File: src/rtl/robertson_pkg.sv
// Shared state encoding and sizing helpers for the Robertson multiplier controller.
package robertson_pkg;

    localparam int unsigned N_DEFAULT = 8;

    typedef logic [2:0] state_t;

    localparam state_t S_IDLE  = 3'd0;
    localparam state_t S_INIT  = 3'd1;
    localparam state_t S_ADD   = 3'd2;
    localparam state_t S_SHIFT = 3'd3;
    localparam state_t S_DONE  = 3'd4;

    // Counter width for 0..n-1, never narrower than one bit.
    function automatic int unsigned cnt_w(input int unsigned n);
        return (n > 1) ? $clog2(n) : 1;
    endfunction

endpackage

File: src/rtl/bit_counter.sv
// Multiplier bit index counter: synchronous restart, saturating increment, terminal flag.
module bit_counter
    import robertson_pkg::*;
#(
    parameter int unsigned N = N_DEFAULT,
    parameter int unsigned W = cnt_w(N)
) (
    input  logic clk,
    input  logic clear,
    input  logic init,
    input  logic inc,
    output logic last
);

    logic [W-1:0] cnt_q;

    assign last = (cnt_q == W'(N - 1));

    // Increment is gated by last so the index can never wrap past N-1.
    always_ff @(posedge clk or posedge clear) begin
        if (clear) begin
            cnt_q <= '0;
        end else if (init) begin
            cnt_q <= '0;
        end else if (inc && !last) begin
            cnt_q <= cnt_q + 1'b1;
        end
    end

endmodule

File: src/rtl/robertson_ctrl.sv
// Sequencer for the Robertson signed shift-and-add multiplier datapath.
// Define ROBCTRL_SKIP_ZERO_EN to fold the shift of a zero multiplier bit into its ADD cycle.
module robertson_ctrl
    import robertson_pkg::*;
#(
    parameter int unsigned N = N_DEFAULT
) (
    input  logic clk,
    input  logic clear,
    input  logic start,
    input  logic q0,
    output logic busy,
    output logic done,
    output logic ld_m,
    output logic sel_init,
    output logic loadh,
    output logic loadl,
    output logic sub,
    output logic shift,
    output logic f_clr,
    output logic f_upd
);

    localparam int unsigned W = cnt_w(N);

    state_t state_q, state_d;
    logic   last;
    logic   cnt_init;
    logic   cnt_inc;

    bit_counter #(
        .N (N),
        .W (W)
    ) u_bit_counter (
        .clk   (clk),
        .clear (clear),
        .init  (cnt_init),
        .inc   (cnt_inc),
        .last  (last)
    );

    always_ff @(posedge clk or posedge clear) begin
        if (clear) begin
            state_q <= S_IDLE;
        end else begin
            state_q <= state_d;
        end
    end

    always_comb begin
        state_d  = state_q;
        busy     = 1'b0;
        done     = 1'b0;
        ld_m     = 1'b0;
        sel_init = 1'b0;
        loadh    = 1'b0;
        loadl    = 1'b0;
        sub      = 1'b0;
        shift    = 1'b0;
        f_clr    = 1'b0;
        f_upd    = 1'b0;
        cnt_init = 1'b0;
        cnt_inc  = 1'b0;
        case (state_q)
            S_IDLE: begin
                if (start) begin
                    state_d = S_INIT;
                end
            end
            S_INIT: begin
                busy     = 1'b1;
                ld_m     = 1'b1;
                sel_init = 1'b1;
                loadh    = 1'b1;
                loadl    = 1'b1;
                f_clr    = 1'b1;
                cnt_init = 1'b1;
                state_d  = S_ADD;
            end
            S_ADD: begin
                busy = 1'b1;
                if (q0) begin
                    // The final bit carries negative weight in two's complement.
                    loadh   = 1'b1;
                    f_upd   = 1'b1;
                    sub     = last;
                    state_d = S_SHIFT;
                end else begin
`ifdef ROBCTRL_SKIP_ZERO_EN
                    shift   = 1'b1;
                    loadh   = 1'b1;
                    loadl   = 1'b1;
                    cnt_inc = !last;
                    state_d = last ? S_DONE : S_ADD;
`else
                    state_d = S_SHIFT;
`endif
                end
            end
            S_SHIFT: begin
                busy    = 1'b1;
                shift   = 1'b1;
                loadh   = 1'b1;
                loadl   = 1'b1;
                cnt_inc = !last;
                state_d = last ? S_DONE : S_ADD;
            end
            S_DONE: begin
                done    = 1'b1;
                state_d = S_IDLE;
            end
            default: begin
                state_d = S_IDLE;
            end
        endcase
    end

endmodule

File: config.mk
export PLATFORM = ihp-sg13g2
export DESIGN_NAME = robertson_ctrl
export DESIGN_NICKNAME = d
export VERILOG_FILES = /design/src/rtl/robertson_pkg.sv /design/src/rtl/bit_counter.sv /design/src/rtl/robertson_ctrl.sv
export SDC_FILE = /design/constraint.sdc
export NUM_CORES = 1
export LEC_CHECK = 0
export ABC_AREA = 1
export BUFFER_PORTS_ARGS = -buffer_cell sg13g2_buf_1
export CAP_MARGIN = 20
export CORE_AREA = 35 35 98 101
export CTS_CLUSTER_SIZE = 6
export DETAILED_ROUTE_END_ITERATION = 6
export DIE_AREA = 0 0 133 136
export GPL_TIMING_DRIVEN = 0
export PLACE_DENSITY = 0.33
export SYNTH_ARGS = -nofsm -noshare
export SYNTH_HDL_FRONTEND = slang
export SYNTH_SLANG_ARGS = --single-unit
File: constraint.sdc
create_clock -name clk -period 1.37 [get_ports clk]
set_input_delay 0.274 -clock clk [delete_from_list [all_inputs] [get_ports clk]]
set_output_delay 0.274 -clock clk [all_outputs]
set_load 0.03 [all_outputs]
==> reports/metrics.yaml, run 1 <==
insertedDiodeCount: 0
ys_seq_area_share_pct: 47.4
p_leak_uw: 0.189
wl_metal4_um: 0
setup_slack_ns: 0.263
synth_fp_nets: 50
grt_pass1_vias: 333
grt_overflow: 0
gp_congestion: 0.473
drv_fanout: 0
slew_violations: 0
post-route-util_pct: 19.5
place_ws_ns: 0.390
cpMaxStageDelayCell: "dfrbpq_1"
num_vias: 317
setup_viol: 0
rsz0062_at_grt: "false"
cts_root_buffer: "buf_2"
power_uw: 876
wl_metal2_um: 682
path_depth: 3
taps: 0
run_status: "finished, final reports clean"
hold_viol: 0
numPortBuffers: 13
syn_area_per_cell_um2: 13.5
period_share_pct: 80.8
setup_tns_ns: 0
start_util_pct: 16.3
tightest_slew_ns: 0.172
tritoncts: "built"
fp-row-count: 16
wl_metal3_um: 861
htree_levels: 1
grt_max_degree: 7
drv_cap: 0
io_pins: 14
synth_area_um2: 621
path_class: "flip-flop to output pin"
period_needed_ns: 1.11
cp_slowest_stage_delay_ns: 0.26
yosysUniqueCellTypes: 13
die-height_um: 136
power_density_nw_per_um2: 1180
viasPerCell: 5.11
holdPathStages: 3
postCtsSetupBuffers: 0
drt_wl_total_mm: 1.54
cts.sinks: 6
wl_per_cell_um: 24.9
dpl.hpwl_mm: 1.31
synthCells: 46
first_pass_iters: 2
drtIter0Drc: 7
worstPathArrival_ns: 0.83
synth_seq_cells: 6
die_x_um: 133
ir_drop_mv: 3.86
ant_nets: 0
antenna_found_initial: 0
clk-insertion-delay-late_ns: 0.15
placed_area_um2: 715
cts_resized: 0
cp_max_fo: 5
cp.buffers_inverters: 1
crit_family: "flip-flops"
skew_ns: 0.00354
area_growth_pct: 19.6
cp.required_ns: 1.10
clk_path_buf_depth: 2
ff2ff_path_depth: 6
yosys_warnings: 1
grt_use_total_pct: 1.24
cts_buffers: 3
nNetsFinal: 68
cts_hold_buffers: 0
clk_pin_slew_worst_paths_ns: 0.04
max_freq_mhz: 904
core_um2: 3800
nFillCells: 297
path_cells: "nand2_1 -> nor3_1 -> buf_1"
drc: 0
maxSlewHeadroom_pct: 93.1
fin_area_um2: 742
min_path_type: "primary input to flip-flop"
layout-drive-gt1-share_pct: 19.4
die_area_um2: 18100
endpoint_kind: "output pin"
cp-start-kind: "flip-flop"
grt_pass1_wl_mm: 2.30
==> cells in the final DEF (no fill, tap or decap) <==
cell / n
a21oi_1: 3
buf_1: 15
buf_2: 3
dfrbpq_1: 6
inv_1: 5
inv_2: 2
inv_4: 2
nand2_1: 6
nand2_2: 2
nand3_1: 2
nor2_1: 7
nor2_2: 3
nor2b_1: 2
nor3_1: 4
==> state kept, by name, summed over array words and instances (netlist names) <==
signal and cells:
u_bit_counter.cnt_q 3, state_q 3
==> through the flow <==
stage,std cells,hold slack [ns]
detailed placement,59,0.318
global placement,59,0.318
CTS,62,0.287
global route,62,0.291
finish,62,0.289
floorplan,46,0.292
==> tightest hold or removal path: stages <==
cell     delay (ns)
buf_1          0.05
inv_1          0.03
a21oi_1        0.05
==> cells by family after synthesis <==
kind of cell	after synthesis	share of synthesized area [%]
buffers and inverters	11	12.6
AO/OA/AOI/OAI	3	4.39
flip-flops	6	47.4
AND/OR/NAND/NOR	26	35.7
==> worst paths after layout <==
check                                              startpoint                            endpoint  slack [ns]
setup / recovery                       state_q[1]$_DFFE_PP0P_                                 sub        0.26
hold / removal                                          start              state_q[0]$_DFFE_PP0P_        0.29
setup reg to reg                       state_q[0]$_DFFE_PP0P_  u_bit_counter.cnt_q[0]$_DFFE_PP0P_        0.69
hold reg to reg            u_bit_counter.cnt_q[2]$_DFFE_PP0P_  u_bit_counter.cnt_q[2]$_DFFE_PP0P_        0.33
max in group asynchronous                               clear  u_bit_counter.cnt_q[2]$_DFFE_PP0P_        0.89
min in group asynchronous                               clear              state_q[2]$_DFFE_PP0P_        0.46
==> power by group <==
part,switching (uW),total (uW),internal (uW)
logic,265,386,121
registers,57.6,404,346
clock network,42.0,85.3,43.1
total,365,876,511
==> per-layer routing <==
| metal | GRT usage (%) | vias to the layer above | part of all wire [%] |
|---|---|---|---|
| Metal4 | 0 | 0 | 0 |
| Metal2 | 2.43 | 142 | 44 |
| Metal3 | 2.50 | 0 | 56 |
| Metal5 | 0 | - | 0 |
| Metal1 | - | 175 | - |
==> Yosys cell counts <==
cell / number / area (um2)
dfrbpq_1: 6 / 294
buf_1: 2 / 14.5
nor2b_1: 2 / 18.1
nand2_2: 2 / 21.8
nand3_1: 2 / 18.1
inv_1: 5 / 27.2
nand2_1: 6 / 43.5
nor2_1: 7 / 50.8
inv_2: 2 / 14.5
nor2_2: 3 / 32.7
nor3_1: 4 / 36.3
inv_4: 2 / 21.8
a21oi_1: 3 / 27.2
==> area by class of cell <==
class,instances,area [um2],area share (%)
flip-flops and latches,6,294,39.6
multi-input cells,29,249,33.5
repair buffers,13,94.3,12.7
inverters,9,63.5,8.56
clock buffers,3,27.2,3.67
plain buffers,2,14.5,1.96
No activity file was read; power rests on OpenSTA's default activity.
==> run 2, diff against run 1 <==
Clock period 1.37 ns to 1.1 ns, I/O delays scaled along.
==> reports/metrics.yaml, run 2 (synthesis results as in run 1) <==
cts_buffers: 3
multi_input_area_um2: 249
drv_fanout: 0
path_class: "flip-flop to output pin"
max_freq_mhz: 945
core_um2: 3800
dpl.hpwl_mm: 1.31
die-height_um: 136
grt_overflow: 0
ff2ff_path_depth: 4
tritoncts: "built"
die_x_um: 133
setup_viol: 0
taps: 0
cp.required_ns: 0.88
gp_congestion: 0.473
reg2reg_to: "state_q[1]$_DFFE_PP0P_"
cts_hold_buffers: 0
endpoint_kind: "output pin"
ff_latch_area_um2: 296
nFillCells: 297
skew_ns: 0.00394
clk_path_buf_depth: 2
period_share_pct: 96.2
min_path_type: "primary input to flip-flop"
viasPerCell: 5.09
power_uw: 1120
die_area_um2: 18100
clk-insertion-delay-late_ns: 0.15
grt_pass1_wl_mm: 2.30
cpMaxStageDelayCell: "dfrbpq_1"
min_to: "state_q[0]$_DFFE_PP0P_"
crit_path_start: "state_q[1]$_DFFE_PP0P_"
grt_max_degree: 7
worstPathArrival_ns: 0.84
drc: 0
cp_slowest_stage_delay_ns: 0.26
antenna_found_initial: 0
setup_tns_ns: 0
io_pins: 14
first_pass_iters: 4
clk_pin_slew_worst_paths_ns: 0.04
area_growth_pct: 22.5
layout-drive-gt1-share_pct: 21.9
holdPathStages: 3
post-route-util_pct: 20.0
top_regs: "state_q (3), u_bit_counter.cnt_q (3)"
nNetsFinal: 70
power_density_nw_per_um2: 1470
numPortBuffers: 13
htree_levels: 1
insertedDiodeCount: 0
maxSlewHeadroom_pct: 93.1
cp_max_fo: 5
fp-row-count: 16
cts_root_buffer: "buf_2"
r2r_slack_ns: 0.38
slew_violations: 0
cts.sinks: 6
tightest_slew_ns: 0.173
layout_common_cells: "buf_1 (16), nor2_1 (7), nand2_1 (6), inv_1 (5), dfrbpq_1 (5)"
hp-start: "start"
start_util_pct: 16.3
period_needed_ns: 1.06
grt_pass1_vias: 333
p_leak_uw: 0.188
num_vias: 326
grt_use_total_pct: 1.24
wl_per_cell_um: 24.5
drtIter0Drc: 10
r2r_start: "u_bit_counter.cnt_q[0]$_DFFE_PP0P_"
final_common_cell: "buf_1"
drv_cap: 0
run_status: "finished, final reports clean"
cp-start-kind: "flip-flop"
hold_viol: 0
drt_wl_total_mm: 1.57
ir_drop_mv: 4.84
ant_nets: 0
path_cells: "nand2_1 -> nor3_1 -> buf_1"
[run 2: critical path, delay by kind of cell, from the launching register on]
| family | cells | cell delay [ns] |
|---|---|---|
| DFF | 1 | 0.26 |
| and+or+nand+nor | 2 | 0.24 |
| buffers and inverters | 1 | 0.19 |
[run 2: power by group]
part	switching (uW)	total, uW	internal, uW
combinational	340	502	163
clock	53.8	108	53.7
sequential	70.9	506	435
total	464	1120	652
[run 2: worst max-delay path by stage]
stage,endpoint
2_1_floorplan,sub
3_3_place_gp,sub
3_5_place_dp,sub
4_1_cts,sub
5_1_grt,sub
6_report,sub
[run 2: what timing repair did]
action	CTS	global route
gates resized for setup	0	2
endpoints found under the setup margin	0	3
setup buffers	0	2
[run 2: metrics by stage]
step | setup WS (ns) | area (um2) | hold WS, ns | instances
global route | -0.0000341 | 760 | 0.236 | 64
detailed placement | 0.196 | 715 | 0.318 | 59
CTS | 0.0298 | 742 | 0.233 | 62
floorplan | 0.216 | 621 | 0.292 | 46
global placement | 0.193 | 715 | 0.318 | 59
finish | 0.0420 | 760 | 0.235 | 64
[run 2: metal layers]
metal | track usage (%) | wire length, um | up-vias
Metal1 | - | - | 179
Metal5 | 0 | 0 | -
Metal2 | 2.43 | 684 | 141
Metal3 | 2.50 | 864 | 6
Metal4 | 0 | 18 | 0
[run 2: layout make-up]
| cell class | instances | area share [%] |
|---|---|---|
| flip-flops and latches | 6 | 38.9 |
| multi-input cells | 29 | 32.7 |
| repair buffers | 15 | 14.6 |
| inverters | 9 | 8.35 |
| clock buffers | 3 | 3.58 |
| plain buffers | 2 | 1.91 |
==> run 3, diff against run 2 <==
Settings changed: CELL_PAD_IN_SITES_DETAIL_PLACEMENT set to 1, CELL_PAD_IN_SITES_GLOBAL_PLACEMENT set to 1, PLACE_DENSITY 0.33 to 0.41.
==> reports/metrics.yaml, run 3 (synthesis results as in run 1) <==
grt_max_degree: 7
worst_hold_slack_ns: 0.237
layout-drive-gt1-share_pct: 26.6
power_frac_comb_pct: 45.0
nNetsFinal: 70
setup_slack_ns: 0.0748
htree_levels: 1
slew_violations: 0
cts_buffers: 3
first_pass_iters: 2
gp_congestion: 0.482
final_common_cell: "buf_1"
clk_pin_slew_worst_paths_ns: 0.05
clk_path_buf_depth: 2
fp-row-count: 16
cts_root_buffer: "buf_2"
drtIter0Drc: 12
rsz0062_at_grt: "false"
swShare_pct: 41.0
grt_pass1_wl_mm: 2.47
setup_viol: 0
tritoncts: "built"
num_vias: 318
top_regs: "state_q (3), u_bit_counter.cnt_q (3)"
cts.sinks: 6
core_um2: 3800
endpoint_kind: "output pin"
pwr-share-seq_pct: 45.3
worstPathArrival_ns: 0.81
ir_drop_mv: 3.48
cp_slowest_stage_delay_ns: 0.26
grt_use_total_pct: 1.37
path_class: "flip-flop to output pin"
cp.buffers_inverters: 1
place_ws_ns: 0.185
cpMaxStageDelayCell: "dfrbpq_1"
numPortBuffers: 13
hold_viol: 0
area_growth_pct: 23.4
cp_max_fo: 5
multi_input_area_um2: 249
placed_area_um2: 715
clkPwrFrac_pct: 9.7
max_freq_mhz: 975
die_x_um: 133
cp-start-kind: "flip-flop"
run_status: "finished, final reports clean"
insertedDiodeCount: 0
dpl.hpwl_mm: 1.37
grt_overflow: 0
viasPerCell: 4.97
p_leak_uw: 0.186
nFillCells: 305
grt_pass1_vias: 353
p_int_uw: 659
taps: 0
ant_nets: 0
start_util_pct: 16.3
die-height_um: 136
ff_latch_area_um2: 296
drv_fanout: 0
fin_area_um2: 766
drc: 0
die_area_um2: 18100
path_cells: "nand2_1 -> nor3_1 -> buf_2"
power_switching_uw: 458
drt_wl_total_mm: 1.64
cp.required_ns: 0.88
io_pins: 14
drv_cap: 0
period_needed_ns: 1.03
maxSlewHeadroom_pct: 92.9
clk-insertion-delay-late_ns: 0.15
skew_ns: 0.00623
crit_family: "flip-flops"
power_density_nw_per_um2: 1460
min_path_type: "primary input to flip-flop"
period_share_pct: 93.2
setup_tns_ns: 0
wl_per_cell_um: 25.7
layout_common_cells: "buf_1 (13), nor2_1 (7), buf_2 (7), nand2_1 (6)"
antenna_found_initial: 0
tightest_slew_ns: 0.178
[run 3: changes by cell type in the layout (fill, tap and decap cells not counted)]
cell   previous run  this run
buf_1            16        13
buf_2             4         7
[run 3: layer usage]
metal / vias up / wire [um] / track usage, %
Metal1: 179 / - / -
Metal2: 139 / 801 / 2.94
Metal3: 0 / 843 / 2.56
Metal4: 0 / 0 / 0
Metal5: - / 0 / 0
[run 3: through the flow]
step                util, %  total power, uW  cells
CTS                    19.5             1130     62
finish                 20.1             1120     64
global route           20.1             1220     64
floorplan                 -              855     46
detailed placement     18.8             1010     59
global placement       18.8             1010     59
[run 3: tightest hold or removal path, stage by stage]
cell and delay, ns:
buf_1 0.05, inv_1 0.03, a21oi_1 0.05
[run 3: power by group through the flow]
stage	clock [uW]	sequential [uW]	combinational, uW
2_1_floorplan	0	490	365
3_3_place_gp	0	510	504
3_5_place_dp	0	509	504
4_1_cts	113	507	505
5_1_grt	124	519	572
6_report	108	506	503
[run 3: final timing paths]
kind,from,endpoint,slack [ns],cells after the start
setup / recovery,state_q[1]$_DFFE_PP0P_,sub,0.07,3
hold / removal,start,state_q[0]$_DFFE_PP0P_,0.24,3
max in group asynchronous,clear,u_bit_counter.cnt_q[2]$_DFFE_PP0P_,0.67,2
min in group asynchronous,clear,state_q[0]$_DFFE_PP0P_,0.41,2
hold reg to reg,u_bit_counter.cnt_q[2]$_DFFE_PP0P_,u_bit_counter.cnt_q[2]$_DFFE_PP0P_,0.32,2
setup reg to reg,u_bit_counter.cnt_q[0]$_DFFE_PP0P_,state_q[1]$_DFFE_PP0P_,0.40,4
[run 3: final cells by class]
| cell class | instances | share of cell area [%] |
|---|---|---|
| inverters | 9 | 8.29 |
| flip-flops and latches | 6 | 38.6 |
| plain buffers | 2 | 1.90 |
| multi-input cells | 29 | 32.5 |
| repair buffers | 15 | 15.2 |
| clock buffers | 3 | 3.55 |
[run 3: timing repair]
item,4_1_cts,5_1_grt
setup buffers,0,2
resized for setup,0,5
setup endpoints to repair,0,4
hold buffers,0,0
